`src/rtl/systolic_pkg.sv`:
```
// rtl/systolic_pkg.sv - shared FSM encoding and defaults for the systolic subarray scheduler
package systolic_pkg;

    typedef enum logic [1:0] {
        ST_IDLE  = 2'd0,
        ST_START = 2'd1,
        ST_RUN   = 2'd2,
        ST_RESP  = 2'd3
    } sched_state_e;

    localparam int DEFAULT_TIMEOUT = 1024;

    function automatic int id_width(input int n);
        return (n > 1) ? $clog2(n) : 1;
    endfunction

endpackage

```
`src/rtl/rr_arbiter.sv`:
```
// rtl/rr_arbiter.sv - combinational round-robin pick: first request at or above ptr, wrapping
module rr_arbiter
    import systolic_pkg::*;
#(
    parameter int NUM_REQ = 4,
    parameter int ID_W    = id_width(NUM_REQ)
) (
    input  logic [NUM_REQ-1:0] req,
    input  logic [ID_W-1:0]    ptr,
    output logic [NUM_REQ-1:0] grant,
    output logic [ID_W-1:0]    grant_idx,
    output logic               grant_any
);

    logic [ID_W-1:0] cand;

    always_comb begin
        grant     = '0;
        grant_idx = '0;
        grant_any = 1'b0;
        cand      = ptr;
        for (int k = 0; k < NUM_REQ; k++) begin
            if (!grant_any && req[cand]) begin
                grant_any   = 1'b1;
                grant_idx   = cand;
                grant[cand] = 1'b1;
            end
            cand = (cand == ID_W'(NUM_REQ - 1)) ? '0 : cand + 1'b1;
        end
    end

endmodule

```
`src/rtl/subarray_scheduler.sv`:
```
// rtl/subarray_scheduler.sv - shares one systolic subarray among NUM_REQ requesters with a watchdog
module subarray_scheduler
    import systolic_pkg::*;
#(
    parameter int NUM_REQ    = 4,
    parameter int ADDR_WIDTH = 10,
    parameter int TIMEOUT    = DEFAULT_TIMEOUT,
    localparam int ID_W      = id_width(NUM_REQ),
    localparam int CNT_W     = (TIMEOUT > 1) ? $clog2(TIMEOUT) : 1
) (
    input  logic                          clk,
    input  logic                          srstn,
    input  logic [NUM_REQ-1:0]            req_valid,
    input  logic [NUM_REQ*ADDR_WIDTH-1:0] req_base_w,
    input  logic [NUM_REQ*ADDR_WIDTH-1:0] req_base_d,
    output logic [NUM_REQ-1:0]            req_ready,
    output logic                          tpu_start,
    input  logic                          tpu_done,
    output logic [ADDR_WIDTH-1:0]         cfg_base_w,
    output logic [ADDR_WIDTH-1:0]         cfg_base_d,
    output logic [ID_W-1:0]               grant_id,
    output logic                          busy,
    output logic [NUM_REQ-1:0]            rsp_valid,
    output logic                          rsp_error
);

    sched_state_e          state;
    logic [ID_W-1:0]       rr_ptr;
    logic [CNT_W-1:0]      wd_cnt;
    logic                  err;
    logic [NUM_REQ-1:0]    win_grant;
    logic [ID_W-1:0]       win_idx;
    logic                  win_any;
    logic [ADDR_WIDTH-1:0] win_base_w;
    logic [ADDR_WIDTH-1:0] win_base_d;

    rr_arbiter #(
        .NUM_REQ (NUM_REQ),
        .ID_W    (ID_W)
    ) u_arb (
        .req       (req_valid),
        .ptr       (rr_ptr),
        .grant     (win_grant),
        .grant_idx (win_idx),
        .grant_any (win_any)
    );

    always_comb begin
        win_base_w = '0;
        win_base_d = '0;
        for (int i = 0; i < NUM_REQ; i++) begin
            if (win_idx == ID_W'(i)) begin
                win_base_w = req_base_w[i*ADDR_WIDTH +: ADDR_WIDTH];
                win_base_d = req_base_d[i*ADDR_WIDTH +: ADDR_WIDTH];
            end
        end
    end

    assign req_ready = (state == ST_IDLE && !srstn) ? win_grant : '0;
    assign rsp_error = err & (state == ST_RESP);

    always_ff @(posedge clk) begin
        if (srstn) begin
            state      <= ST_IDLE;
            rr_ptr     <= '0;
            wd_cnt     <= '0;
            err        <= 1'b0;
            grant_id   <= '0;
            cfg_base_w <= '0;
            cfg_base_d <= '0;
            tpu_start  <= 1'b0;
            rsp_valid  <= '0;
            busy       <= 1'b0;
        end else begin
            tpu_start <= 1'b0;
            rsp_valid <= '0;
            case (state)
                ST_IDLE: begin
                    if (win_any) begin
                        grant_id   <= win_idx;
                        cfg_base_w <= win_base_w;
                        cfg_base_d <= win_base_d;
                        rr_ptr     <= (win_idx == ID_W'(NUM_REQ - 1)) ? '0 : win_idx + 1'b1;
                        tpu_start  <= 1'b1;
                        busy       <= 1'b1;
                        state      <= ST_START;
                    end
                end
                ST_START: begin
                    wd_cnt <= '0;
                    state  <= ST_RUN;
                end
                ST_RUN: begin
                    wd_cnt <= wd_cnt + 1'b1;
                    // completion wins over a simultaneous watchdog expiry
                    if (tpu_done) begin
                        err       <= 1'b0;
                        rsp_valid <= NUM_REQ'(1) << grant_id;
                        state     <= ST_RESP;
                    end else if (wd_cnt == CNT_W'(TIMEOUT - 1)) begin
                        err       <= 1'b1;
                        rsp_valid <= NUM_REQ'(1) << grant_id;
                        state     <= ST_RESP;
                    end
                end
                ST_RESP: begin
                    busy  <= 1'b0;
                    state <= ST_IDLE;
                end
                default: begin
                    busy  <= 1'b0;
                    state <= ST_IDLE;
                end
            endcase
        end
    end

endmodule

```
`config.mk`:
```
export PLATFORM = asap7
export DESIGN_NAME = subarray_scheduler
export DESIGN_NICKNAME = d
export VERILOG_FILES = /design/src/rtl/systolic_pkg.sv /design/src/rtl/rr_arbiter.sv /design/src/rtl/subarray_scheduler.sv
export SDC_FILE = /design/constraint.sdc
export NUM_CORES = 1
export LEC_CHECK = 0
export ABC_AREA = 0
export BUFFER_PORTS_ARGS = -buffer_cell BUFx2_ASAP7_75t_R
export CORE_ASPECT_RATIO = 1.2
export CORE_MARGIN = 1.2
export CORE_UTILIZATION = 35
export CORNER = TC
export DETAILED_ROUTE_END_ITERATION = 10
export PLACE_DENSITY = 0.71
export SLEW_MARGIN = 20
export SYNTH_ARGS = -nofsm -noshare
export SYNTH_HDL_FRONTEND = slang
export SYNTH_HIERARCHICAL = 1
export SYNTH_MINIMUM_KEEP_SIZE = 0
export SYNTH_SLANG_ARGS = --single-unit
export TNS_END_PERCENT = 50
```
`constraint.sdc`:
```
# times in ps, capacitances in fF
create_clock -name clk -period 350 [get_ports clk]
set_input_delay 52.5 -clock clk [delete_from_list [all_inputs] [get_ports clk]]
set_output_delay 52.5 -clock clk [all_outputs]
set_load 3 [all_outputs]
```
# Word level (Yosys, flattened, before mapping)
# Cells that the tools add are included.
totals:
  input_bits: 87
  ff_bits: 43
  elab_cells: 118
  output_inout_bits: 33
op_classes:
  eq_ne: 12
  add_sub_neg: 5
  magnitude_cmp: 8
  mux: 53
  shifts: 1
  n_bitwise: 6
  n_reduce_logical: 23
op_table:
  columns: ["operator", "n"]
  rows:
  - ["10-bit two-way mux", 8]
  - ["4-bit two-way mux", 7]
  - ["2-bit two-way mux", 11]
  - ["10-bit case mux with 2 select lines", 1]
  - ["1-bit two-way mux", 16]
  - ["2-bit equality test (second input constant)", 7]
  - ["2-bit by 3-bit < comparator with 1-bit output (second input constant)", 4]
  - ["4-bit bitwise OR", 3]
  - ["10-bit by 1-bit adder with 10-bit output (second input constant)", 1]
  - ["10-bit equality test (second input constant)", 1]
  - ["2-bit by 1-bit adder with 2-bit output (second input constant)", 4]
  - ["1-bit binary-select mux with 2-bit select", 4]
  - ["1-bit demux with 2-bit select", 4]
  - ["2-bit by 1-bit greater-or-equal comparator with 1-bit output (second input constant)", 4]
  - ["1-bit logical AND", 8]
  - ["2-bit case mux with 4 select lines", 1]
  - ["2-bit AND reduction", 4]
  - ["2-bit nonzero test", 3]
  - ["2-bit by 1-bit equality test with 1-bit output (second input constant)", 2]
  - ["1-bit zero test", 4]
  - ["2-bit zero test", 2]
  - ["2-bit OR reduction", 2]
  - ["1-bit by 2-bit left shift with 4-bit output (first input constant)", 1]
  - ["3-bit != test (second input constant)", 1]
  - ["4 further kinds", 5]

# Longest topological paths before layout
# Gate-level depths: netlist of the first run.
logic_depth:
  word_depth: 17
  mapped_depth: 11
  ltp_nobuf: 9

# Modules after synthesis
# Netlist of the first run, hierarchy kept.
by_module_without_submodules:
  columns: ["module", "seq_area_each_um2", "cells_each", "area_each_um2", "instances"]
  rows:
  - ["subarray_scheduler", 12.539, 315, 36.333, 1]
  - ["rr_arbiter", 0.000, 33, 3.703, 1]

# Least setup slack after synthesis of the first run
# Ideal clock, no wire load.
synth_path:
  path_kind: "register -> register"
  from: "register rr_ptr[1]"
  to: "register cfg_base_d[2]"
  stages_incl_launch_ff: 12
  arrival_ps: 304.4
  path_buffers: 3
  slack_ps: 25.1
  synth_period_minus_slack_ps: 324.9
  required_ps: 329.5
  setup_ps: 20.5
  path_cell_list: "DFFHQNx1 -> INVx1 -> BUFx12f -> INVx8 -> NAND2x2 -> AO21x1 -> OA211x2 -> BUFx3 -> BUFx2 -> OA211x2 -> OR3x1 -> NAND2x1"
synth_between:
  elab_chain_len: 17
  word_cells_on_any_way: 40
  cone_classes: "add/sub: 3; eq/ne: 6; mux: 23; reduce/logical: 8"
synth_rtl:
  columns: ["item", "line", "text"]
  rows:
  - ["start: declaration", "subarray_scheduler.sv:28", "logic [ID_W-1:0] rr_ptr;"]
  - ["start signal: assignment", "subarray_scheduler.sv:83", "rr_ptr <= (win_idx == ID_W'(NUM_REQ - 1)) ? '0 : win_idx + 1'b1;"]
  - ["parallel branches: the longest is 11 deep, another holds 2-bit by 1-bit adder with 2-bit output", null, null]
  - ["2-bit two-way mux (*)", "rr_arbiter.sv:23", "if (!grant_any && req[cand]) begin"]
  - ["net win_idx[0]", "subarray_scheduler.sv:32", "logic [ID_W-1:0] win_idx;"]
  - ["2-bit zero test", "subarray_scheduler.sv:52", "if (win_idx == ID_W'(i)) begin"]
  - ["10-bit two-way mux (3 in series)", "subarray_scheduler.sv:52", null]
  - ["10-bit two-way mux (*)", "subarray_scheduler.sv:52", null]
  - ["end signal: assignment", "subarray_scheduler.sv:82", "cfg_base_d <= win_base_d;"]
  - ["end: declaration", "subarray_scheduler.sv:20", "output logic [ADDR_WIDTH-1:0] cfg_base_d,"]
# Mark *: on every way through the listed nets, which the timed path passes. The select of a mux whose other input is x is not followed.
# A chain may end at the register's enable or synchronous reset.

# Final worst setup path of the first run
layout_path:
  from: "register rr_ptr[1]"
  to: "output req_ready[0]"
layout_between:
  elab_chain_len: 13
  word_cells_on_any_way: 54
  cone_classes: "add/sub: 3; order compare: 8; eq/ne: 3; mux: 27; bitwise: 3; reduce/logical: 10"
layout_rtl:
  columns: ["item", "line", "text"]
  rows:
  - ["2-bit by 1-bit adder with 2-bit output, or another cell as far along", "rr_arbiter.sv:28", "cand = (cand == ID_W'(NUM_REQ - 1)) ? '0 : cand + 1'b1;"]
  - ["2-bit two-way mux or 1-bit two-way mux (tied branches)", "rr_arbiter.sv:28, rr_arbiter.sv:23", null]
  - ["2-bit by 1-bit adder with 2-bit output, or another cell as far along", "rr_arbiter.sv:28", null]
  - ["2-bit two-way mux, or another cell as far along", "rr_arbiter.sv:28", null]
  - ["2-bit by 1-bit adder with 2-bit output, or another cell as far along", "rr_arbiter.sv:28", null]
  - ["2-bit two-way mux, or another cell as far along", "rr_arbiter.sv:28", null]
  - ["2-bit by 3-bit < comparator with 1-bit output (implied by the code), or another cell as far along", "rr_arbiter.sv:26", "grant[cand] = 1'b1;"]
  - ["1-bit logical AND (implied by the code), or another cell as far along", "rr_arbiter.sv:26", null]
  - ["1-bit two-way mux (implied by the code), or another cell as far along", "rr_arbiter.sv:26", null]
  - ["1-bit demux with 2-bit select, or another cell as far along", "rr_arbiter.sv:26", null]
  - ["4-bit bitwise OR (no line) or 1-bit logical AND (tied branches)", null, null]
  - ["4-bit two-way mux (*)", "rr_arbiter.sv:23", null]
  - ["net win_grant[0]", "subarray_scheduler.sv:31", "logic [NUM_REQ-1:0] win_grant;"]
  - ["4-bit two-way mux (*)", "subarray_scheduler.sv:59", "assign req_ready = (state == ST_IDLE && !srstn) ? win_grant : '0;"]
  - ["end: declaration", "subarray_scheduler.sv:16", "output logic [NUM_REQ-1:0] req_ready,"]
# The timed path passes the listed nets; every way through them passes the cells marked *. The select of a mux whose other input is x is not followed.

==> results of run 1 <==
## kinds of logic after synthesis
kind of cell,synth area share
buffers and inverters,0.1282
flip-flops,0.3132
AND/OR/NAND/NOR,0.2586
AO/OA/AOI/OAI,0.2840
XOR/XNOR,0.01602
## synthesized netlist by cell type, drive strengths merged (3+ instances only)
library cell and n:
AOI21 3, OR3 25, OA21 4, NOR2 6, INV 64, AND2 30, DFFHQN 43, AND3 7
OAI21 3, AO221 12, AND4 3, BUF 23, AO21 36, OR4 5, OA211 37, NAND2 31
## layer usage
| layer | up-vias | GRT usage | routed length [microns] |
|---|---|---|---|
| M1 | 1409 | - | - |
| M2 | 1747 | 0.1265 | 321 |
| M3 | 204 | 0.1394 | 447 |
| M4 | 95 | 0.02633 | 84 |
| M5 | 0 | 0.04638 | 108 |
| M6 | 0 | 0 | 0 |
| M7 | - | 0 | 0 |
## power by group
part | total (W) | leakage, nW | internal (W) | switching (W)
logic | 0.000417 | 32.3 | 0.000208 | 0.000209
registers | 0.000239 | 9.64 | 0.000215 | 0.0000237
clock network | 0.0000926 | 1.11 | 0.0000409 | 0.0000517
## per-stage QoR
| stage | util | area (sq um) | hold WS, ps | power [W] |
|---|---|---|---|---|
| after floorplan | - | 40.04 | 56.39 | 0.0005827 |
| after global placement | 0.4557 | 50.23 | 58.74 | 0.0006593 |
| after detailed placement | 0.4557 | 50.23 | 58.53 | 0.0006640 |
| after CTS | 0.4638 | 51.12 | 25.58 | 0.0007520 |
| after global routing | 0.4639 | 51.13 | 28.33 | 0.0007776 |
| final | 0.4639 | 51.13 | 26.86 | 0.0007478 |
## how the worst max path moves through the flow
stage	start	end	slack (ps)	depth (start not counted)
floorplan	rr_ptr[1]$_SDFFE_PP0P_	cfg_base_d[2]$_SDFFE_PP0P_	25	11
global placement	rr_ptr[1]$_SDFFE_PP0P_	cfg_base_d[7]$_SDFFE_PP0P_	18	9
detailed placement	rr_ptr[1]$_SDFFE_PP0P_	cfg_base_d[4]$_SDFFE_PP0P_	13	9
CTS	rr_ptr[1]$_SDFFE_PP0P_	req_ready[0]	0.9	7
global route	rr_ptr[0]$_SDFFE_PP0P_	req_ready[2]	9	7
finish	rr_ptr[1]$_SDFFE_PP0P_	req_ready[0]	19	7
## state kept, by name, summed over array words and instances (netlist names)
register and count:
cfg_base_d 10, cfg_base_w 10, wd_cnt 10, rsp_valid 4
grant_id 2, rr_ptr 2, state 2, busy 1
err 1, tpu_start 1
## worst reg2reg max path: stages (launching register included)
cell and delay [ps]:
DFFHQNx1 57, INVx2 23, INVx8 14, NAND2x2 10
AO21x1 20, OA211x2 44, BUFx6f 29, AND2x2 37
AO21x1 28, AO221x1 31, OA211x2 35
## area by class of cell
cell class              count  area (sq um)  area share
well taps                  84         2.449     0.04790
clock inverters             2        0.1750    0.003422
multi-input cells         218         22.37      0.4374
inverters                  64         2.931     0.05731
clock buffers               6        0.7144     0.01397
flip-flops and latches     43         12.54      0.2452
repair buffers            131         9.958      0.1948
## cells in the final DEF, fill, tap and decap left out, types with 2 or more instances in the layout
master / netlist / final
OR4x1: 5 / 5
NOR2x1: 6 / 6
XOR2x2: 2 / 2
AND3x2: 4 / 4
NAND2x1: 29 / 29
AO21x1: 36 / 36
AO22x1: 2 / 2
BUFx6f: 1 / 4
BUFx4: 0 / 5
OR3x1: 25 / 25
INVx1: 62 / 61
AND2x2: 29 / 29
XNOR2x2: 2 / 2
BUFx3: 6 / 8
AND4x2: 2 / 2
NAND3x1: 2 / 2
OR2x2: 2 / 2
BUFx2: 14 / 119
OA21x2: 4 / 4
AOI211x1: 2 / 2
NAND2x2: 2 / 2
AOI21x1: 3 / 3
AO221x1: 12 / 12
OAI21x1: 3 / 3
OA211x2: 37 / 37
AND3x1: 3 / 3
INVx2: 1 / 2
DFFHQNx1: 43 / 43
## what timing repair did
action / CTS / global route
endpoints found under the setup margin: 0 / 7
setup buffers: 0 / 0
resized for setup: 0 / 1
==> flow_metrics.tcl, run 1 <==
set metrics [dict create \
    hold_end "wd_cnt[1]$_SDFFE_PP0P_" \
    grt_pass1_wl_microns 1545 \
    dp.cells 540 \
    io_pins 120 \
    die_w_microns 12.16 \
    synth_area_sq_um 40.04 \
    totalWireLength_microns 961 \
    startpoint_type "flop" \
    avgSynthCellArea_sq_um 0.1150 \
    cts.path.max_buffers 2 \
    n_fill_cell 605 \
    cts.clk_slew.worst_paths_ps 26 \
    r2r_cells 10 \
    via_count 3455 \
    holdCritPathClass "in2reg" \
    synth.distinct_cells 35 \
    place_ws_ps 12.86 \
    drtIter0Drc 84 \
    layout-drive-gt1-share 0.4914 \
    postCtsHoldBufs 0 \
    cts_tree "built" \
    synth_top_cell_by_area "DFFHQNx1" \
    required_ps 298 \
    fin_skew_ps 3.707 \
    h-tree-depth 2 \
    syn_inst 348 \
    place_hpwl_microns 786.3 \
    crit_type "reg2out" \
    p_leak_nw 43.04 \
    finalHoldViolCount 0 \
    fin_cells 548 \
    gp_congestion 0.5287 \
    die_area_sq_um 171.7 \
    antenna_violating_nets_post_route 0 \
    min_period_ps 331.4 \
    rsz0062_at_grt "no" \
    critPathTopFamily "buffers and inverters" \
    min_delay_path_depth 2 \
    endpoint_kind "primary output" \
    crit_slowest_cell "DFFHQNx1" \
    grt_pass1_vias 3473 \
    via_per_inst 6.305 \
    power_density_mw_per_mm2 14620 \
    initial_utilization 0.3632 \
    max_clock_freq_mhz 3017 \
    postSynthNetCount 435 \
    timing.rr.start "rr_ptr[1]$_SDFFE_PP0P_" \
    area_growth_pct 27.71 \
    finalWorstSetupSlack_ps 18.56 \
    r2r-end "cfg_base_w[2]$_SDFFE_PP0P_" \
    slew_violations 0 \
    core-area_sq_um 110.2 \
    synth_top_area_share 0.3132 \
    numCtsBuffers 5 \
    synth-seq-cells 43 \
    rows 42 \
    nets 550 \
    slew_headroom 0.6268 \
    yosys_warnings 33 \
    hp-start "srstn" \
    route.detailed.drc 0 \
    clockRootBuffer "BUFx4" \
    synthTopCellsByArea "DFFHQNx1, OA211x2, AO21x1" \
    clk_latency_ps 58 \
    grtUsageTotal 0.06891 \
    worst_pin_slew_ps 119.4 \
    die_h_microns 14.12 \
    async_flop_share 0 \
    grt_max_degree 27 \
    wl_per_cell_microns 1.754 \
    antenna_cells 0 \
    grt_overflow_total 0 \
    cts_sinks 43 \
    max-vdd-ir-drop_v 0.004335 \
    regToRegSetupSlack_ps 20 \
    maxCapViolations 0 \
    drt-pass1-iter-count 4 \
    status "completed" \
    critical_path_buf_inv_count 3 \
    slowest_delay_ps 57 \
    seq_area_frac_synth 0.3132 \
    fin_crit_sh 0.9470 \
    worst-path-max-fanout 6 \
    cp_cell_sequence "INVx2 > BUFx3 > AO21x1 > AO22x1 > AND2x4 > AND2x2 > BUFx2" \
    setup_viol 0 \
    tns_ps 0 \
    cp_data_arrival_time_ps 279 \
    port_buffers 119 \
    ys.flop_type "DFFHQNx1" \
]
(Power assumes the default switching activity.)
==> run 2: changes to the inputs <==
--- a/config.mk
+++ b/config.mk
@@ -6,7 +6,7 @@
 export NUM_CORES = 1
 export LEC_CHECK = 0
 export ABC_AREA = 0
-export BUFFER_PORTS_ARGS = -buffer_cell BUFx2_ASAP7_75t_R
+export BUFFER_PORTS_ARGS = -buffer_cell BUFx4_ASAP7_75t_R
 export CORE_ASPECT_RATIO = 1.2
 export CORE_MARGIN = 1.2
 export CORE_UTILIZATION = 35
==> flow_metrics.tcl, run 2 (synthesized netlist as in run 1, its figures left out) <==
set metrics [dict create \
    status "completed" \
    fin_skew_ps 3.347 \
    rows 42 \
    p_seq_frac 0.316 \
    clk_latency_ps 58 \
    total_power_w 0.0007608 \
    postCtsHoldBufs 0 \
    nets 548 \
    reg_top3 "cfg_base_d (10), cfg_base_w (10), wd_cnt (10)" \
    initial_utilization 0.3632 \
    numCtsBuffers 5 \
    slew_violations 0 \
    worst_pin_slew_ps 103.2 \
    core-area_sq_um 110.2 \
    min_period_ps 335.3 \
    io_pins 120 \
    cp_cell_sequence "INVx2 > BUFx3 > AO21x1 > AO22x1 > AND2x4 > AND2x2 > BUFx4" \
    worst-path-max-fanout 6 \
    comb_power_share 0.571 \
    cts.clk_slew.worst_paths_ps 28 \
    post_dp_cell_area_sq_um 53.29 \
    area_growth_pct 35.14 \
    rsz0062_at_grt "no" \
    dp.cells 538 \
    layout-drive-gt1-share 0.4892 \
    slowest_delay_ps 57 \
    h-tree-depth 2 \
    port_buffers 119 \
    holdCritPathClass "in2reg" \
    totalWireLength_microns 943 \
    crit_type "reg2out" \
    cts_sinks 43 \
    min_delay_path_depth 2 \
    timing.rr.start "rr_ptr[1]$_SDFFE_PP0P_" \
    switching_share 0.3732 \
    p_leak_nw 49.06 \
    tns_ps 0 \
    grt_pass1_vias 3280 \
    internal_power_w 0.0004768 \
    grtUsageTotal 0.06592 \
    drtIter0Drc 83 \
    cts_tree "built" \
    p_sw_w 0.0002840 \
    wl_per_cell_microns 1.727 \
    final_cell_mix "BUFx4, INVx1, DFFHQNx1" \
    n_fill_cell 598 \
    die_w_microns 12.16 \
    cp_data_arrival_time_ps 283 \
    r2r_cells 10 \
    max-vdd-ir-drop_v 0.003326 \
    fin_crit_sh 0.9581 \
    endpoint_kind "primary output" \
    drt-pass1-iter-count 4 \
    finalHoldViolCount 0 \
    fin_cells 546 \
    die_area_sq_um 171.7 \
    hp-start "srstn" \
    route.detailed.drc 0 \
    power.share.clock 0.112 \
    crit_slowest_cell "DFFHQNx1" \
    seq_area_sq_um 12.54 \
    setup_viol 0 \
    via_per_inst 6.194 \
    grt_max_degree 27 \
    cts_setup_buffers 0 \
    crit_start "rr_ptr[1]$_SDFFE_PP0P_" \
    place_ws_ps 12.67 \
    startpoint_type "flop" \
    max_clock_freq_mhz 2982 \
    power_density_mw_per_mm2 14060 \
    die_h_microns 14.12 \
    required_ps 298 \
    gp_congestion 0.5367 \
    via_count 3382 \
    mostFrequentLayoutCell "BUFx4" \
    cts.repair.resized 1 \
    place_hpwl_microns 770.7 \
    finalInstanceArea_sq_um 54.11 \
    cts.path.max_buffers 2 \
    antenna_violating_nets_post_route 0 \
    clockRootBuffer "BUFx4" \
    maxCapViolations 0 \
    grt_overflow_total 0 \
    slew_headroom 0.6776 \
    multiInputGateArea_sq_um 22.37 \
    finalWorstSetupSlack_ps 14.67 \
    antenna_cells 0 \
    grt_pass1_wl_microns 1478 \
]
==> run 2: changes by cell type in the layout (fill, tap and decap cells not counted) <==
cell	before	now
BUFx10	1	0
BUFx6f	4	0
BUFx3	8	10
BUFx2	119	0
INVx6	0	1
BUFx4	5	124
==> run 2: through the flow <==
stage | hold slack [ps] | util
6_report | 20.38 | 0.4909
3_3_place_gp | 58.35 | 0.4835
2_1_floorplan | 56.39 | -
3_5_place_dp | 58.31 | 0.4835
5_1_grt | 19.31 | 0.4909
4_1_cts | 20.35 | 0.4909
==> run 2: cell type report <==
type                            count  area share
Clock buffer                        5    0.009431
Tap cell                           84     0.04527
Clock inverter                      3    0.005389
Sequential cell                    43      0.2317
Multi-Input combinational cell    218      0.4134
Timing Repair Buffer              129      0.2406
Inverter                           64     0.05416
==> run 2: worst max-delay path, delay by kind of cell, from the launching register on <==
| kind | cells | cell delay [ps] |
|---|---|---|
| flops | 1 | 57 |
| buf+inv | 3 | 81 |
| compound gates | 2 | 49 |
| simple gates | 2 | 37 |
==> run 2: final timing paths <==
path | slack [ps] | to
worst min register to register | 58 | rr_ptr[0]$_SDFFE_PP0P_
worst max register to register | 26 | cfg_base_w[1]$_SDFFE_PP0P_
worst min-delay path | 20 | wd_cnt[1]$_SDFFE_PP0P_
worst max-delay path | 15 | req_ready[0]
==> run 2: power by group through the flow <==
| stage | clock network (W) | logic [W] | registers [W] |
|---|---|---|---|
| after floorplan | 0 | 0.000345 | 0.000238 |
| after global placement | 0 | 0.000435 | 0.000247 |
| after detailed placement | 0 | 0.000437 | 0.000248 |
| after CTS | 0.0000865 | 0.000438 | 0.000241 |
| after global routing | 0.0000910 | 0.000456 | 0.000243 |
| final | 0.0000855 | 0.000435 | 0.000241 |
==> run 2: per-layer routing <==
| metal | vias up | part of all wire | wire length [microns] | GRT usage |
|---|---|---|---|---|
| M3 | 224 | 0.48 | 451 | 0.1332 |
| M2 | 1660 | 0.32 | 301 | 0.1216 |
| M5 | 0 | 0.10 | 97 | 0.04037 |
| M1 | 1405 | - | - | - |
| M7 | - | 0 | 0 | 0 |
| M6 | 0 | 0 | 0 | 0 |
| M4 | 93 | 0.099 | 93 | 0.02864 |
==> run 3: changes to the inputs <==
--- a/config.mk
+++ b/config.mk
@@ -13,6 +13,7 @@
 export CORNER = TC
 export DETAILED_ROUTE_END_ITERATION = 10
 export PLACE_DENSITY = 0.71
+export RECOVER_POWER = 50
 export SLEW_MARGIN = 20
 export SYNTH_ARGS = -nofsm -noshare
 export SYNTH_HDL_FRONTEND = slang
==> flow_metrics.tcl, run 3 (synthesized netlist as in run 1, its figures left out) <==
set metrics [dict create \
    via_per_inst 6.194 \
    internal_power_w 0.0004755 \
    max-vdd-ir-drop_v 0.003325 \
    port_buffers 119 \
    comb_power_share 0.571 \
    endpoint_kind "primary output" \
    cts.path.max_buffers 2 \
    mostFrequentLayoutCell "BUFx4" \
    grt_max_degree 27 \
    clockRootBuffer "BUFx4" \
    fin_skew_ps 3.346 \
    fin_util 0.4899 \
    cp_data_arrival_time_ps 283 \
    wl_per_cell_microns 1.733 \
    drt-pass1-iter-count 4 \
    gp_congestion 0.5367 \
    fin_crit_sh 0.9581 \
    numCtsBuffers 5 \
    status "completed" \
    p_seq_frac 0.317 \
    finalInstanceArea_sq_um 54.00 \
    antenna_cells 0 \
    rows 42 \
    crit_type "reg2out" \
    max_clock_freq_mhz 2982 \
    totalWireLength_microns 946 \
    post_dp_cell_area_sq_um 53.29 \
    final_cell_mix "BUFx4, INVx1, DFFHQNx1" \
    die_area_sq_um 171.7 \
    layout-drive-gt1-share 0.4827 \
    holdWs_ps 20.36 \
    switching_share 0.3730 \
    rsz0062_at_grt "no" \
    antenna_violating_nets_post_route 0 \
    startpoint_type "flop" \
    grt_pass1_vias 3280 \
    area_growth_pct 34.89 \
    slew_headroom 0.6893 \
    initial_utilization 0.3632 \
    slew_violations 0 \
    cts_tree "built" \
    wl_m4_microns 93 \
    holdCritPathClass "in2reg" \
    setup_viol 0 \
    worst-path-max-fanout 6 \
    min_period_ps 335.3 \
    reg_top3 "cfg_base_d (10), cfg_base_w (10), wd_cnt (10)" \
    die_w_microns 12.16 \
    io_pins 120 \
    p_sw_w 0.0002828 \
    grt_pass1_wl_microns 1478 \
    via_count 3382 \
    grt_overflow_total 0 \
    cts_setup_buffers 0 \
    power_density_mw_per_mm2 14040 \
    grtUsageTotal 0.06592 \
    h-tree-depth 2 \
    maxCapViolations 0 \
    p_leak_nw 48.90 \
    core-area_sq_um 110.2 \
    place_hpwl_microns 770.7 \
    n_fill_cell 600 \
    route.m3.wl_microns 451 \
    die_h_microns 14.12 \
    m2_length_microns 304 \
    nets 548 \
    finalHoldViolCount 0 \
    worst_pin_slew_ps 99.43 \
    cts.clk_slew.worst_paths_ps 28 \
    cts_sinks 43 \
    required_ps 298 \
    route.detailed.drc 0 \
    power.share.clock 0.113 \
    postCtsHoldBufs 0 \
    drtIter0Drc 83 \
    tns_ps 0 \
    clk_latency_ps 58 \
]
[run 3: cell count changes in the layout (fill, tap and decap cells not counted)]
cell,before,now
NAND2x1,29,30
BUFx3,10,9
AND3x2,4,3
INVx1,61,62
BUFx2,0,1
AND3x1,3,4
INVx2,2,1
NAND2x2,2,1
[run 3: power by group through the flow]
| stage | sequential, W | combinational, W | clock [W] |
|---|---|---|---|
| 2_1_floorplan | 0.000238 | 0.000345 | 0 |
| 3_3_place_gp | 0.000247 | 0.000435 | 0 |
| 3_5_place_dp | 0.000248 | 0.000437 | 0 |
| 4_1_cts | 0.000241 | 0.000438 | 0.0000865 |
| 5_1_grt | 0.000243 | 0.000454 | 0.0000910 |
| 6_report | 0.000240 | 0.000433 | 0.0000855 |
[run 3: cell type report]
cell class | count | area (sq um) | area share
Inverter | 64 | 2.916 | 0.05400
Timing Repair Buffer | 129 | 13.01 | 0.2408
Multi-Input combinational cell | 218 | 22.29 | 0.4128
Clock inverter | 3 | 0.2916 | 0.005400
Clock buffer | 5 | 0.5103 | 0.009449
Tap cell | 84 | 2.449 | 0.04536
Sequential cell | 43 | 12.54 | 0.2322
[run 3: layer usage]
metal  GRT usage  up-vias  part of all wire
M2        0.1216     1657              0.32
M1             -     1405                 -
M6             0        0                 0
M3        0.1332      227              0.48
M5       0.04037        0              0.10
M4       0.02864       93             0.098
M7             0        -                 0
[run 3: worst max-delay path: stages (launching register included)]
cell and delay [ps]:
DFFHQNx1 57, INVx2 23, BUFx3 31, AO21x1 21, AO22x1 27, AND2x4 19, AND2x2 19, BUFx4 27
[run 3: timing repair]
action | CTS | global route
endpoints found under the setup margin | 1 | 0
endpoints found under the hold margin | 0 | 0
gates resized for setup | 1 | 0
[run 3: final timing paths]
| kind | slack, ps | endpoint | cells after the start | start |
|---|---|---|---|---|
| max | 15 | req_ready[0] | 7 | rr_ptr[1]$_SDFFE_PP0P_ |
| min | 20 | wd_cnt[1]$_SDFFE_PP0P_ | 2 | srstn |
| max reg2reg | 25 | cfg_base_w[1]$_SDFFE_PP0P_ | 10 | rr_ptr[1]$_SDFFE_PP0P_ |
| min reg2reg | 58 | rr_ptr[0]$_SDFFE_PP0P_ | 1 | rr_ptr[0]$_SDFFE_PP0P_ |
[run 3: per-stage QoR]
| stage | cells | setup WS, ps | power (W) |
|---|---|---|---|
| 2_1_floorplan | 348 | 25.07 | 0.0005827 |
| 3_3_place_gp | 538 | 16.04 | 0.0006818 |
| 3_5_place_dp | 538 | 12.67 | 0.0006844 |
| 4_1_cts | 546 | 13.44 | 0.0007652 |
| 5_1_grt | 546 | 6.775 | 0.0007880 |
| 6_report | 546 | 14.66 | 0.0007584 |
